### src/rtl/cu_fsm_pkg.sv
// Shared types and constants for the multicycle control unit: state encoding,
// RV32I major opcodes, trap cause codes and an index-width helper.
package cu_fsm_pkg;

  typedef enum logic [2:0] {
    INIT  = 3'd0,
    FETCH = 3'd1,
    EXEC  = 3'd2,
    WB    = 3'd3,
    INTR  = 3'd4,
    TRAP  = 3'd5
  } state_t;

  localparam logic [6:0] OPC_LUI    = 7'b0110111;
  localparam logic [6:0] OPC_AUIPC  = 7'b0010111;
  localparam logic [6:0] OPC_JAL    = 7'b1101111;
  localparam logic [6:0] OPC_JALR   = 7'b1100111;
  localparam logic [6:0] OPC_BRANCH = 7'b1100011;
  localparam logic [6:0] OPC_LOAD   = 7'b0000011;
  localparam logic [6:0] OPC_STORE  = 7'b0100011;
  localparam logic [6:0] OPC_OP_IMM = 7'b0010011;
  localparam logic [6:0] OPC_OP     = 7'b0110011;
  localparam logic [6:0] OPC_SYSTEM = 7'b1110011;

  localparam logic [1:0] TC_NONE    = 2'b00;
  localparam logic [1:0] TC_ILLEGAL = 2'b01;
  localparam logic [1:0] TC_BUS     = 2'b10;

  // A single interrupt line still needs a 1-bit index port.
  function automatic int id_width(input int n);
    return (n > 1) ? $clog2(n) : 1;
  endfunction

endpackage

### src/rtl/irq_prio_enc.sv
// Fixed-priority encoder: the lowest-index asserted request wins.
// Purely combinational, zero latency; no flow control.
module irq_prio_enc
  import cu_fsm_pkg::*;
#(
  parameter  int NUM_IRQ = 4,
  localparam int IDW     = id_width(NUM_IRQ)
) (
  input  logic [NUM_IRQ-1:0] req,
  output logic               any,
  output logic [IDW-1:0]     idx
);

  always_comb begin
    any = |req;
    idx = '0;
    for (int i = NUM_IRQ - 1; i >= 0; i--) begin
      if (req[i]) idx = IDW'(i);
    end
  end

endmodule

### src/rtl/cu_fsm_mc.sv
// Multicycle control unit with memory wait states, interrupts and traps.
// Enables follow the current state and ready inputs in the same cycle; waits stall in place up to TIMEOUT.
module cu_fsm_mc
  import cu_fsm_pkg::*;
#(
  parameter  int NUM_IRQ = 4,
  parameter  int TIMEOUT = 15,
  localparam int IDW     = id_width(NUM_IRQ)
) (
  input  logic               clk,
  input  logic               RST,
  input  logic [6:0]         opcode,
  input  logic [2:0]         funct3,
  input  logic [NUM_IRQ-1:0] irq,
  input  logic [NUM_IRQ-1:0] irq_en,
  input  logic               mie,
  input  logic               imem_ready,
  input  logic               dmem_ready,
  output logic               PC_WE,
  output logic               RF_WE,
  output logic               memWE2,
  output logic               memRDEN1,
  output logic               memRDEN2,
  output logic               csr_WE,
  output logic               reset,
  output logic               int_taken,
  output logic               mret_exec,
  output logic [IDW-1:0]     int_id,
  output logic               trap_taken,
  output logic [1:0]         trap_cause
);

  localparam int CW = (TIMEOUT > 0) ? $clog2(TIMEOUT + 1) : 1;

  state_t         state;
  state_t         nxt;
  logic [CW-1:0]  wait_cnt;
  logic [IDW-1:0] int_id_q;
  logic [1:0]     trap_cause_q;
  logic [1:0]     cause_nxt;
  logic           waiting;
  logic           complete;
  logic           timed_out;
  logic           pend_any;
  logic [IDW-1:0] pend_idx;
  logic [NUM_IRQ-1:0] pend;

  assign pend      = irq & irq_en & {NUM_IRQ{mie}};
  assign timed_out = (TIMEOUT > 0) && (wait_cnt == CW'(TIMEOUT));

  irq_prio_enc #(.NUM_IRQ(NUM_IRQ)) u_prio (
    .req (pend),
    .any (pend_any),
    .idx (pend_idx)
  );

  always_comb begin
    nxt        = state;
    cause_nxt  = TC_NONE;
    waiting    = 1'b0;
    complete   = 1'b0;
    PC_WE      = 1'b0;
    RF_WE      = 1'b0;
    memWE2     = 1'b0;
    memRDEN1   = 1'b0;
    memRDEN2   = 1'b0;
    csr_WE     = 1'b0;
    reset      = 1'b0;
    int_taken  = 1'b0;
    mret_exec  = 1'b0;
    trap_taken = 1'b0;
    int_id     = '0;
    trap_cause = TC_NONE;

    case (state)
      INIT: begin
        reset = 1'b1;
        nxt   = FETCH;
      end

      FETCH: begin
        memRDEN1 = 1'b1;
        if (imem_ready) begin
          nxt = EXEC;
        end else if (timed_out) begin
          nxt       = TRAP;
          cause_nxt = TC_BUS;
        end else begin
          waiting = 1'b1;
        end
      end

      EXEC: begin
        case (opcode)
          OPC_OP, OPC_OP_IMM, OPC_LUI, OPC_AUIPC, OPC_JAL, OPC_JALR: begin
            RF_WE    = 1'b1;
            PC_WE    = 1'b1;
            complete = 1'b1;
          end
          OPC_BRANCH: begin
            PC_WE    = 1'b1;
            complete = 1'b1;
          end
          OPC_SYSTEM: begin
            PC_WE    = 1'b1;
            complete = 1'b1;
            if (funct3 == 3'b000) begin
              mret_exec = 1'b1;
            end else begin
              csr_WE = 1'b1;
              RF_WE  = 1'b1;
            end
          end
          OPC_LOAD: begin
            memRDEN2 = 1'b1;
            nxt      = WB;
          end
          OPC_STORE: begin
            memWE2 = 1'b1;
            if (dmem_ready) begin
              PC_WE    = 1'b1;
              complete = 1'b1;
            end else if (timed_out) begin
              nxt       = TRAP;
              cause_nxt = TC_BUS;
            end else begin
              waiting = 1'b1;
            end
          end
          default: begin
            nxt       = TRAP;
            cause_nxt = TC_ILLEGAL;
          end
        endcase
      end

      WB: begin
        memRDEN2 = 1'b1;
        if (dmem_ready) begin
          RF_WE    = 1'b1;
          PC_WE    = 1'b1;
          complete = 1'b1;
        end else if (timed_out) begin
          nxt       = TRAP;
          cause_nxt = TC_BUS;
        end else begin
          waiting = 1'b1;
        end
      end

      INTR: begin
        PC_WE     = 1'b1;
        int_taken = 1'b1;
        int_id    = int_id_q;
        nxt       = FETCH;
      end

      TRAP: begin
        PC_WE      = 1'b1;
        trap_taken = 1'b1;
        trap_cause = trap_cause_q;
        nxt        = FETCH;
      end

      default: nxt = INIT;
    endcase

    // Interrupts are only considered once the current instruction has retired.
    if (complete) nxt = pend_any ? INTR : FETCH;

    if (RST) begin
      PC_WE      = 1'b0;
      RF_WE      = 1'b0;
      memWE2     = 1'b0;
      memRDEN1   = 1'b0;
      memRDEN2   = 1'b0;
      csr_WE     = 1'b0;
      reset      = 1'b0;
      int_taken  = 1'b0;
      mret_exec  = 1'b0;
      trap_taken = 1'b0;
      int_id     = '0;
      trap_cause = TC_NONE;
    end
  end

  always_ff @(posedge clk) begin
    if (RST) begin
      state        <= INIT;
      wait_cnt     <= '0;
      int_id_q     <= '0;
      trap_cause_q <= TC_NONE;
    end else begin
      state <= nxt;
      // Any cycle that is not a stall ends the wait, which clears on every state entry.
      wait_cnt     <= waiting ? (wait_cnt + CW'(1)) : '0;
      trap_cause_q <= (nxt == TRAP) ? cause_nxt : TC_NONE;
      if (nxt == INTR && state != INTR) int_id_q <= pend_idx;
    end
  end

endmodule
### config.mk
export PLATFORM = asap7
export DESIGN_NAME = cu_fsm_mc
export DESIGN_NICKNAME = d
export VERILOG_FILES = /design/src/rtl/cu_fsm_pkg.sv /design/src/rtl/irq_prio_enc.sv /design/src/rtl/cu_fsm_mc.sv
export SDC_FILE = /design/constraint.sdc
export NUM_CORES = 1
export LEC_CHECK = 0
export BUFFER_PORTS_ARGS = -buffer_cell BUFx4_ASAP7_75t_R
export CORE_UTILIZATION = 53
export CORNER = WC
export DETAILED_ROUTE_END_ITERATION = 8
export HOLD_SLACK_MARGIN = 10.0
export PLACE_DENSITY = 0.9
export SYNTH_ARGS = -nofsm -noshare
export SYNTH_HDL_FRONTEND = slang
export SYNTH_SLANG_ARGS = --single-unit
### constraint.sdc
# times in ps, capacitances in fF
create_clock -name clk -period 645 [get_ports clk]
set_input_delay 129 -clock clk [delete_from_list [all_inputs] [get_ports clk]]
set_output_delay 129 -clock clk [all_outputs]
set_load 5 [all_outputs]
* Word-level counts from Yosys, hierarchy flattened
Index checks and enable logic that the tools add are counted.
** Storage, ports and cells
- Flip-flop bits (word level) :: 11
- Input port bits :: 23
- Output and inout port bits :: 14
- Word-level logic and storage cells :: 94
** Operators by class
- Add/sub/neg operators :: 1
- Eq/ne operators :: 19
- Multiplexer cells :: 55
- Bitwise logic cells :: 4
- Reductions and logical operators :: 11
** Operator list (number)
- 7-bit equality test (second input constant) :: 4
- 1-bit two-way mux :: 28
- 2-bit two-way mux :: 11
- 7-bit by 6-bit equality test with 1-bit output (second input constant) :: 3
- 3-bit two-way mux :: 5
- 7-bit by 5-bit equality test with 1-bit output (second input constant) :: 2
- 3-bit equality test (second input constant) :: 4
- 3-bit one-hot mux with 4 select lines :: 1
- 1-bit one-hot mux with 2 select lines :: 5
- 3-bit one-hot mux with 3 select lines :: 1
- 9-bit OR reduction :: 1
- 4-bit AND :: 2
- 8-bit OR reduction :: 1
- 7-bit by 2-bit equality test with 1-bit output (second input constant) :: 1
- 3-bit by 2-bit equality test with 1-bit output (second input constant) :: 2
- 3-bit logical NOT :: 2
- 1-bit one-hot mux with 3 select lines :: 2
- 2-bit one-hot mux with 3 select lines :: 1
- 2-bit OR reduction :: 3
- 6-bit OR reduction :: 1
- 4-bit by 1-bit adder with 4-bit output (second input constant) :: 1
- 4-bit equality test (second input constant) :: 1
- 2-bit one-hot mux with 2 select lines :: 1
- 4-bit OR reduction :: 1
- other kinds (5) :: 6

* Depth between registers and ports, before layout
Gate-level depths: netlist of the first run.
- Depth in word-level cells :: 9
- Depth in mapped cells :: 7
- Mapped depth without buffers :: 6

* Cells and area by module
From an unflattened synthesis of the first run, not the netlist that was laid out.
** Second synthesis, totals
- Cell total of the unflattened synthesis :: 124
- Area total of the unflattened synthesis :: 14.070 sq um
** By module, submodules not included
- cu_fsm_mc :: instances 1, cells each 118, area each 13.516 sq um, sequential area each 3.208 sq um
- irq_prio_enc :: instances 1, cells each 6, area each 0.554 sq um, sequential area each 0.000 sq um

* Worst setup path before layout of the first run
Ideal clock, no wire load.
- Path type :: input -> output
- From :: input port opcode[5]
- To :: output port RF_WE
- Data arrival time :: 435.1 ps
- Required time :: 516.0 ps
- Slack :: 80.9 ps
- Stages :: 6
- Buffers on the path :: 0
- Cell sequence :: INVx2 -> OR2x2 -> OR5x1 -> OR5x2 -> NOR2x2 -> AO21x2
** Between the ends
- Longest elaborated chain between the ends :: 5
- Elaborated cells between the ends (all ways) :: 11
- Classes of those cells :: eq/ne: 7; mux: 3; reduce/logical: 1
** Ends and longest elaborated chain
- start, declared :: RTL line cu_fsm_mc.sv:12 : input logic [6:0] opcode,
- 7-bit by 6-bit equality test with 1-bit output (tied with other cells) :: RTL line cu_fsm_mc.sv:94 : case (opcode)
- 6-bit OR reduction
- 1-bit one-hot mux with 2 select lines * :: RTL line cu_fsm_mc.sv:94
- 1-bit one-hot mux with 2 select lines * :: RTL line cu_fsm_mc.sv:75 : case (state)
- 1-bit two-way mux * :: RTL line cu_fsm_mc.sv:171 : if (RST) begin
- end, declared :: RTL line cu_fsm_mc.sv:20 : output logic RF_WE,
Every way passes the cells marked *; elsewhere a longest branch is shown, timed or not.

* Final worst setup path of the first run
- From :: register state[2]
- To :: output port RF_WE
** Between the ends
- Longest elaborated chain between the ends :: 3
- Elaborated cells between the ends (all ways) :: 4
- Classes of those cells :: eq/ne: 2; mux: 2
** Ends and longest elaborated chain
- start, declared :: RTL line cu_fsm_mc.sv:35 : state_t state;
- start signal, assigned :: RTL line cu_fsm_mc.sv:194 : state <= nxt;
- 3-bit by 2-bit equality test with 1-bit output :: RTL line cu_fsm_mc.sv:75
- 1-bit one-hot mux with 2 select lines * :: RTL line cu_fsm_mc.sv:75
- 1-bit two-way mux * :: RTL line cu_fsm_mc.sv:171
Marked as above.

==> results.json, run 1 <==
{
  "grt_overflow": 0,
  "cts_resized": 0,
  "grt_max_degree": 13,
  "syn_area_per_cell_um2": 0.114,
  "synthArstFlopShare_pct": 0,
  "final_cell_count_no_fill": 186,
  "hpwl_um": 242,
  "syn_inst": 111,
  "post-route-min-period_ps": 626,
  "postCtsSetupBuffers": 0,
  "synth_area_leaders": "DFFHQNx1 25%, OR3x1 7.6%, NOR2x1 6.9%, NAND2x1 5.5%, INVx1 5.2%",
  "grt_pass1_wl_um": 485,
  "area.growth.synth_to_final_pct": 39.7,
  "cts_buffer_depth": 2,
  "path_max_fanout": 7,
  "routed_wl_um": 281,
  "worstPathRequired_ps": 516,
  "leakage_uw": 0.246,
  "ctsHoldBuffers": 0,
  "io_pins": 37,
  "regArea_um2": 3.21,
  "setup_viol": 0,
  "io_buffers": 36,
  "slew_headroom_pct": 70.0,
  "syn-cell-area_um2": 12.6,
  "first_global_vias": 1189,
  "clk_latency_ps": 58,
  "root_buffer": "BUFx2",
  "drv_cap": 0,
  "die_h_um": 6.88,
  "core-area_um2": 22.1,
  "fp.dieW_um": 6.88,
  "multi_input_area_um2": 8.56,
  "reg2reg_depth": 6,
  "tightest_slew_ps": 95.9,
  "firstDrtPassIters": 2,
  "synth-compound-area-share_pct": 18.2,
  "num_antenna_cells": 0,
  "start_util_pct": 57.3,
  "synth-seq-cells": 11,
  "yosysWarnings": 1,
  "drv_slew": 0,
  "drc_errors": 0,
  "synth_comb_area_leader": "simple AND/OR/NAND/NOR gates",
  "viasPerCell": 6.29,
  "hold_class": "reg -> reg",
  "timing.hold.ws_ps": 89.8,
  "track_usage_pct": 7.63,
  "dp_cells": 182,
  "cts_sinks": 11,
  "post-route-worst-setup-slack_ps": 18.8,
  "worstPathArrival_ps": 497,
  "drtIter0Drc": 7,
  "rsz0062_at_grt": "false",
  "synth_cell_types": 35,
  "timing.fmax_mhz": 1600,
  "cts_htree_levels": 1,
  "utilization_pct": 80.0,
  "final_net_count": 176,
  "hold_depth": 1,
  "via_count": 1170,
  "pre_cts_slack_ps": 31.7,
  "clkTransAtPathRegs_ps": 31,
  "synthAdderAreaFrac_pct": 0,
  "ir_worst_vdd_mv": 1.20,
  "finClkSkew_ps": 4.27,
  "path_class": "reg -> out",
  "yosys_most_used_dff": "DFFHQNx1",
  "row_count": 17,
  "cts_buffers": 3,
  "fin_crit_sh_pct": 97.1,
  "drive_gt1_share_pct": 43.4,
  "end_kind": "primary output",
  "synth_nets": 134,
  "routabilityCongestion": 0.538,
  "start_kind": "flop",
  "dieArea_um2": 47.4,
  "cts_tree": "built",
  "p_per_area_nw_per_um2": 2320,
  "synth_xor_area_share_pct": 1.27,
  "yosys.area.top_type": "DFFHQNx1",
  "nFillCells": 134,
  "final_antenna_net_count": 0,
  "final-hold-violation-count": 0,
  "routedWlPerCell_um": 1.51,
  "tns_ps": 0,
  "synth_top_cell_area_share_pct": 25.4,
  "synth_simple_gate_area_share_pct": 48.2,
  "synth-seq-area-share_pct": 25.4,
  "status": "finished clean"
}
critical path, stage by stage, from the launching register on:
cell and delay [ps]:
DFFHQNx1 110, INVx1 54, OR5x1 85, OR5x2 99
NOR2x2 22, AO21x2 26, BUFx4 42
kinds of logic after synthesis:
| logic type | after synthesis |
|---|---|
| compound gates | 19 |
| buf+inv | 18 |
| flops | 11 |
| simple gates | 62 |
| xor+xnor | 1 |
placed cells by master, fill, tap and decap left out, types with 2 or more instances in the layout:
cell type   n
AOI211x1    2
OR2x2       2
AND3x1      7
AND2x2      5
NAND2x1     8
AO22x1      2
DFFHQNx1   11
AND4x1      3
AO21x1      4
OR4x1       5
NOR2x1     10
OR2x4       2
BUFx4      36
OA21x2      3
OR3x1      11
OAI21x1     2
INVx1      15
BUFx2       7
power by group:
part / switching, uW / internal (uW) / leakage [uW]
Sequential: 0.408 / 16.7 / 0.0284
Combinational: 6.99 / 6.82 / 0.214
Clock: 4.95 / 4.88 / 0.00377
cell usage after synthesis (2+ instances only):
| master | number |
|---|---|
| OR4x1 | 5 |
| OA21x2 | 3 |
| AND4x1 | 3 |
| NAND2x1 | 8 |
| DFFHQNx1 | 11 |
| OAI21x1 | 2 |
| NOR2x1 | 10 |
| AO21x1 | 4 |
| AND3x1 | 7 |
| OR2x2 | 2 |
| AO22x1 | 2 |
| INVx1 | 15 |
| AOI211x1 | 2 |
| OR3x1 | 11 |
| AND2x2 | 5 |
| OR2x4 | 2 |
per-layer routing:
metal	global-route usage, %	vias to the layer above	wire, um
M1	-	476	-
M2	14.3	592	94
M4	2.83	19	29
M7	0	-	0
M5	4.20	0	17
M6	0	0	0
M3	15.9	83	139
area by class of cell:
| cell class | instances | area share, % |
|---|---|---|
| Tap cell | 34 | 5.62 |
| Sequential cell | 11 | 18.2 |
| Multi-Input combinational cell | 82 | 48.5 |
| Inverter | 16 | 4.05 |
| Timing Repair Buffer | 39 | 22.0 |
| Clock buffer | 4 | 1.65 |
stage by stage:
step	cell area (um2)	total power [uW]
after CTS	17.7	41.1
after floorplan	12.6	26.3
final	17.7	41.0
after global routing	17.7	42.5
after global placement	17.4	31.4
after detailed placement	17.4	31.6
final timing paths:
kind	end	from	slack (ps)
max reg2reg	int_id_q[0]	state[2]	207
min	int_id_q[1]	int_id_q[1]	90
min reg2reg	int_id_q[1]	int_id_q[1]	90
max	RF_WE	state[2]	19
registers in the layout, summed over array words and instances, names as in the netlist:
register	flops
trap_cause_q	2
wait_cnt	4
int_id_q	2
state	3
Note: power is estimated with default switching activity, not from simulation.
==> run 2: changes to the inputs <==
--- a/config.mk
+++ b/config.mk
@@ -6,11 +6,13 @@
 export NUM_CORES = 1
 export LEC_CHECK = 0
 export BUFFER_PORTS_ARGS = -buffer_cell BUFx4_ASAP7_75t_R
-export CORE_UTILIZATION = 53
+export CORE_UTILIZATION = 55
 export CORNER = WC
 export DETAILED_ROUTE_END_ITERATION = 8
 export HOLD_SLACK_MARGIN = 10.0
-export PLACE_DENSITY = 0.9
+export PLACE_DENSITY = 0.89
 export SYNTH_ARGS = -nofsm -noshare
 export SYNTH_HDL_FRONTEND = slang
+export SYNTH_HIERARCHICAL = 1
+export SYNTH_MINIMUM_KEEP_SIZE = 0
 export SYNTH_SLANG_ARGS = --single-unit
==> run 2 against run 1 <==
- final area rose by 7.0%
- utilization fell by 2.6 points
- maximum frequency rose by 13%
- clock skew fell by 0.29 ps
- wire length rose by 5.7%
- final cell count rose by 6.5%
- worst setup slack improved by 70 ps
- die area rose by 5.1%
- critical path type unchanged
- critical endpoint unchanged
- highest routed layer unchanged
==> results.json, run 2 <==
{
  "holdCritStartpoint": "wait_cnt[3]",
  "synth-compound-area-share_pct": 25.6,
  "clk_latency_ps": 59,
  "routedWlPerCell_um": 1.50,
  "hold_depth": 2,
  "synth-seq-area-share_pct": 22.8,
  "root_buffer": "BUFx2",
  "syn_inst": 124,
  "drv_slew": 0,
  "final_net_count": 186,
  "clkTransAtPathRegs_ps": 32,
  "highest_layer": "M5",
  "p_per_area_nw_per_um2": 2270,
  "top_register": "wait_cnt",
  "synth_nets": 147,
  "start_util_pct": 57.6,
  "firstDrtPassIters": 3,
  "synth_cell_types": 27,
  "reg2reg_depth": 5,
  "cts_buffer_depth": 2,
  "drive_gt1_share_pct": 41.4,
  "io_pins": 37,
  "wl_m2_um": 96,
  "first_global_vias": 1240,
  "hpwl_um": 259,
  "nFillCells": 140,
  "final_antenna_net_count": 0,
  "fin_crit_sh_pct": 86.3,
  "cpPeakStageDelay_ps": 110,
  "end_kind": "primary output",
  "routed_wl_um": 297,
  "syn_area_per_cell_um2": 0.113,
  "die_h_um": 7.06,
  "io_buffers": 36,
  "multi_input_area_um2": 9.67,
  "synth_top_cell_area_share_pct": 22.8,
  "drc_errors": 0,
  "start_kind": "flop",
  "min_to": "wait_cnt[3]",
  "wl_m3_um": 149,
  "ctsHoldBuffers": 0,
  "viasPerCell": 6.27,
  "final-hold-violation-count": 0,
  "cpLargestDelayFamily": "simple AND/OR/NAND/NOR gates",
  "regArea_um2": 3.21,
  "grt_max_degree": 12,
  "cts_htree_levels": 1,
  "worstPathCellList": "OR2x2 > OR3x1 > OR5x1 > NAND3x1 > BUFx4",
  "cts_buffers": 3,
  "path_class": "reg -> out",
  "reg2reg_from": "state[1]",
  "routabilityCongestion": 0.490,
  "layout_commonest_cell": "BUFx4",
  "finClkSkew_ps": 3.98,
  "yosysWarnings": 33,
  "via_count": 1242,
  "synth_xor_area_share_pct": 1.14,
  "worstPathArrival_ps": 427,
  "timing.fmax_mhz": 1800,
  "postCtsSetupBuffers": 0,
  "largest_reg_flops": 4,
  "synth.most_common_cell": "INVx1",
  "dieArea_um2": 49.8,
  "largestRegisters": "wait_cnt: 4 flops, state: 3 flops",
  "worstSetupPathDepth": 5,
  "grt_overflow": 0,
  "ir_worst_vdd_mv": 1.19,
  "synth-seq-cells": 11,
  "track_usage_pct": 7.85,
  "routed-wl-m4_um": 33,
  "layout_common_cells": "36 x BUFx4, 18 x INVx1, 11 x DFFHQNx1",
  "status": "finished clean",
  "synthAdderAreaFrac_pct": 0,
  "slew_headroom_pct": 69.2,
  "yosys_most_used_dff": "DFFHQNx1",
  "critPathBufInv": 1,
  "tns_ps": 0,
  "utilization_pct": 77.4,
  "cts_resized": 0,
  "cp_slowest_cell": "DFFHQNx1",
  "drv_cap": 0,
  "cts_tree": "built",
  "grt_pass1_wl_um": 509,
  "path_max_fanout": 6,
  "fp.dieW_um": 7.06,
  "timing.rr.end": "wait_cnt[2]",
  "yosys.area.top_type": "DFFHQNx1",
  "post-route-min-period_ps": 556,
  "r2r_slack_ps": 287,
  "synth_simple_gate_area_share_pct": 42.0,
  "tightest_slew_ps": 98.5,
  "num_antenna_cells": 0,
  "synthTopCellsByCount": "18 x INVx1, 11 x DFFHQNx1, 10 x OR3x1, 9 x AND3x1, 9 x NOR2x1",
  "synth_area_leaders": "DFFHQNx1 23%, OR3x1 6.2%, AND3x1 5.6%, INVx1 5.6%, NOR2x1 5.6%",
  "synthArstFlopShare_pct": 0,
  "syn-cell-area_um2": 14.1,
  "cts_sinks": 11,
  "rsz0062_at_grt": "false",
  "leakage_uw": 0.256,
  "hold_class": "reg -> reg",
  "area.growth.synth_to_final_pct": 34.3,
  "drtIter0Drc": 18,
  "row_count": 18,
  "worstPathRequired_ps": 516,
  "setup_viol": 0,
  "core-area_um2": 24.4,
  "synth_comb_area_leader": "simple AND/OR/NAND/NOR gates"
}
run 2: cell families after synthesis:
group | after synthesis
AO/OA/AOI/OAI | 28
XOR/XNOR | 1
buffers and inverters | 23
flip-flops | 11
AND/OR/NAND/NOR | 61
run 2: worst max path at each step:
stage          startpoint  endpoint  slack, ps
2_1_floorplan   opcode[6]  memRDEN2        151
3_3_place_gp    opcode[6]  memRDEN2         95
3_5_place_dp    opcode[6]  memRDEN2         93
4_1_cts          state[1]     RF_WE         90
5_1_grt          state[2]     RF_WE         78
6_report         state[1]     RF_WE         89
run 2: routing by layer:
metal  GRT usage [%]  vias to the layer above
M1                 -                      516
M2              14.5                      628
M3              16.8                       77
M4              2.84                       21
M5              4.18                        0
M6                 0                        0
M7                 0                        -
run 2: power by group:
| group | internal, uW | total (uW) | switching, uW |
|---|---|---|---|
| registers | 16.7 | 17.3 | 0.529 |
| clock network | 4.88 | 10.0 | 5.14 |
| logic | 7.58 | 15.5 | 7.71 |
| total | 29.2 | 42.8 | 13.4 |
run 2: final cells by class:
cell class | count | area share, %
well taps | 36 | 5.56
multi-input cells | 90 | 51.2
repair buffers | 39 | 20.6
flip-flops and latches | 11 | 17.0
inverters | 18 | 4.17
clock buffers | 4 | 1.54
run 2: per-stage QoR:
stage	power [uW]	instance area, um2	std cells	setup slack, ps	hold WS (ps)
finish	42.8	18.9	198	88.6	102
global route	44.2	18.9	198	78.3	103
CTS	42.8	18.9	198	89.5	102
detailed placement	33.4	18.6	194	92.7	102
global placement	33.1	18.6	194	95.0	99.9
floorplan	28.2	14.1	124	151	97.6
run 2: tightest hold or removal path, stage by stage (launching register included):
cell and delay [ps]:
DFFHQNx1 80, NAND2x1 16, AND2x2 28
==> run 3: changes to the inputs <==
--- a/config.mk
+++ b/config.mk
@@ -11,6 +11,7 @@
 export DETAILED_ROUTE_END_ITERATION = 8
 export HOLD_SLACK_MARGIN = 10.0
 export PLACE_DENSITY = 0.89
+export RECOVER_POWER = 50
 export SYNTH_ARGS = -nofsm -noshare
 export SYNTH_HDL_FRONTEND = slang
 export SYNTH_HIERARCHICAL = 1
==> run 3 against run 2 <==
- register-to-register slack about the same
- final area down 0.15%
- clock skew did not move
- maximum frequency about the same
- first-iteration DRC count did not move
- sequential share of layout area barely moved
- non-clock buffer count unchanged
- worst setup slack lost 0.070 ps
- total power is 0.11% lower
- wire length unchanged
- critical endpoint unchanged
- largest power group unchanged
==> results.json, run 3 (synthesis results as in run 2) <==
{
  "fp.dieW_um": 7.06,
  "layout_common_cells": "35 x BUFx4, 18 x INVx1, 11 x DFFHQNx1",
  "num_antenna_cells": 0,
  "routed_wl_um": 297,
  "utilization_pct": 77.3,
  "r2r_slack_ps": 287,
  "post-route-min-period_ps": 557,
  "viasPerCell": 6.26,
  "start_kind": "flop",
  "tightest_slew_ps": 100,
  "cts_buffer_depth": 2,
  "ctsHoldBuffers": 0,
  "final-hold-violation-count": 0,
  "timing.fmax_mhz": 1800,
  "final_net_count": 186,
  "tns_ps": 0,
  "end_kind": "primary output",
  "hpwl_um": 259,
  "worstPathRequired_ps": 516,
  "drtIter0Drc": 18,
  "min_to": "wait_cnt[3]",
  "drv_cap": 0,
  "fin_crit_sh_pct": 86.3,
  "cp_slowest_cell": "DFFHQNx1",
  "status": "finished clean",
  "power.internal_uw": 29.2,
  "cts_sinks": 11,
  "cts_resized": 0,
  "routedWlPerCell_um": 1.50,
  "largestRegisters": "wait_cnt: 4 flops, state: 3 flops",
  "critPathBufInv": 1,
  "firstDrtPassIters": 3,
  "track_usage_pct": 7.85,
  "seqPwrFrac_pct": 40.4,
  "io_buffers": 36,
  "pwr-share-clk_pct": 23.4,
  "rsz0062_at_grt": "false",
  "row_count": 18,
  "postCtsSetupBuffers": 0,
  "largest_reg_flops": 4,
  "final_antenna_net_count": 0,
  "timing.rr.end": "wait_cnt[2]",
  "clkTransAtPathRegs_ps": 32,
  "hold_depth": 2,
  "core-area_um2": 24.4,
  "grt_pass1_wl_um": 509,
  "worstPathCellList": "OR2x2 > OR3x1 > OR5x1 > NAND3x1 > BUFx4",
  "die_h_um": 7.06,
  "grt_max_degree": 12,
  "reg2reg_depth": 5,
  "dieArea_um2": 49.8,
  "holdCritStartpoint": "wait_cnt[3]",
  "p_sw_uw": 13.4,
  "leakage_uw": 0.255,
  "layout_commonest_cell": "BUFx4",
  "start_util_pct": 57.6,
  "finClkSkew_ps": 3.98,
  "clk_latency_ps": 59,
  "ir_worst_vdd_mv": 1.19,
  "placed_area_um2": 18.6,
  "drv_slew": 0,
  "cpLargestDelayFamily": "simple AND/OR/NAND/NOR gates",
  "cts_tree": "built",
  "cts_buffers": 3,
  "path_class": "reg -> out",
  "io_pins": 37,
  "drive_gt1_share_pct": 41.4,
  "via_count": 1240,
  "timing.hold.ws_ps": 102,
  "grt_overflow": 0,
  "setup_viol": 0,
  "routabilityCongestion": 0.490,
  "slew_headroom_pct": 68.6,
  "drc_errors": 0,
  "worstPathArrival_ps": 428,
  "p_comb_share_pct": 36.1,
  "top_register": "wait_cnt",
  "p_per_area_nw_per_um2": 2270,
  "final_area_um2": 18.9,
  "first_global_vias": 1240,
  "swShare_pct": 31.3,
  "path_max_fanout": 6,
  "root_buffer": "BUFx2",
  "cts_htree_levels": 1,
  "hold_class": "reg -> reg",
  "reg2reg_from": "state[1]",
  "area.growth.synth_to_final_pct": 34.1,
  "cpPeakStageDelay_ps": 110
}
-- run 3: worst min-delay path, delay by kind of cell (launching register included) --
family	cells	cell delay (ps)
flops	1	80
simple gates	2	45
-- run 3: how the worst max path moves through the flow --
stage | start | endpoint | slack, ps | cells past startpoint
after floorplan | opcode[6] | memRDEN2 | 151 | 4
after global placement | opcode[6] | memRDEN2 | 95 | 6
final | state[1] | RF_WE | 88 | 5
after detailed placement | opcode[6] | memRDEN2 | 93 | 6
after global routing | state[2] | RF_WE | 78 | 6
after CTS | state[1] | RF_WE | 90 | 5
-- run 3: through the flow --
stage	power, uW	cells	setup WS [ps]
6_report	42.8	198	88.5
5_1_grt	44.1	198	78.3
4_1_cts	42.8	198	89.5
3_5_place_dp	33.4	194	92.7
3_3_place_gp	33.1	194	95.0
2_1_floorplan	28.2	124	151
-- run 3: layout make-up --
| class | instances | area [um2] |
|---|---|---|
| inverter | 18 | 0.787 |
| fill | 141 | 5.54 |
| tap | 36 | 1.05 |
| sequential | 11 | 3.21 |
| multi-input combinational | 90 | 9.67 |
| timing repair buffer | 39 | 3.86 |
| clock buffer | 4 | 0.292 |
-- run 3: power groups by stage --
stage          Clock (uW)  Sequential, uW  Combinational (uW)
4_1_cts              9.97            17.3                15.5
2_1_floorplan           0            17.8                10.4
3_5_place_dp            0            17.9                15.5
5_1_grt              10.7            17.3                16.1
6_report             10.0            17.3                15.5
3_3_place_gp            0            17.9                15.2
-- run 3: metal layers --
layer / vias up / global-route usage (%) / routed length [um]
M3: 77 / 16.8 / 148
M5: 0 / 4.18 / 17
M4: 21 / 2.84 / 33
M1: 516 / - / -
M7: - / 0 / 0
M6: 0 / 0 / 0
M2: 626 / 14.5 / 97
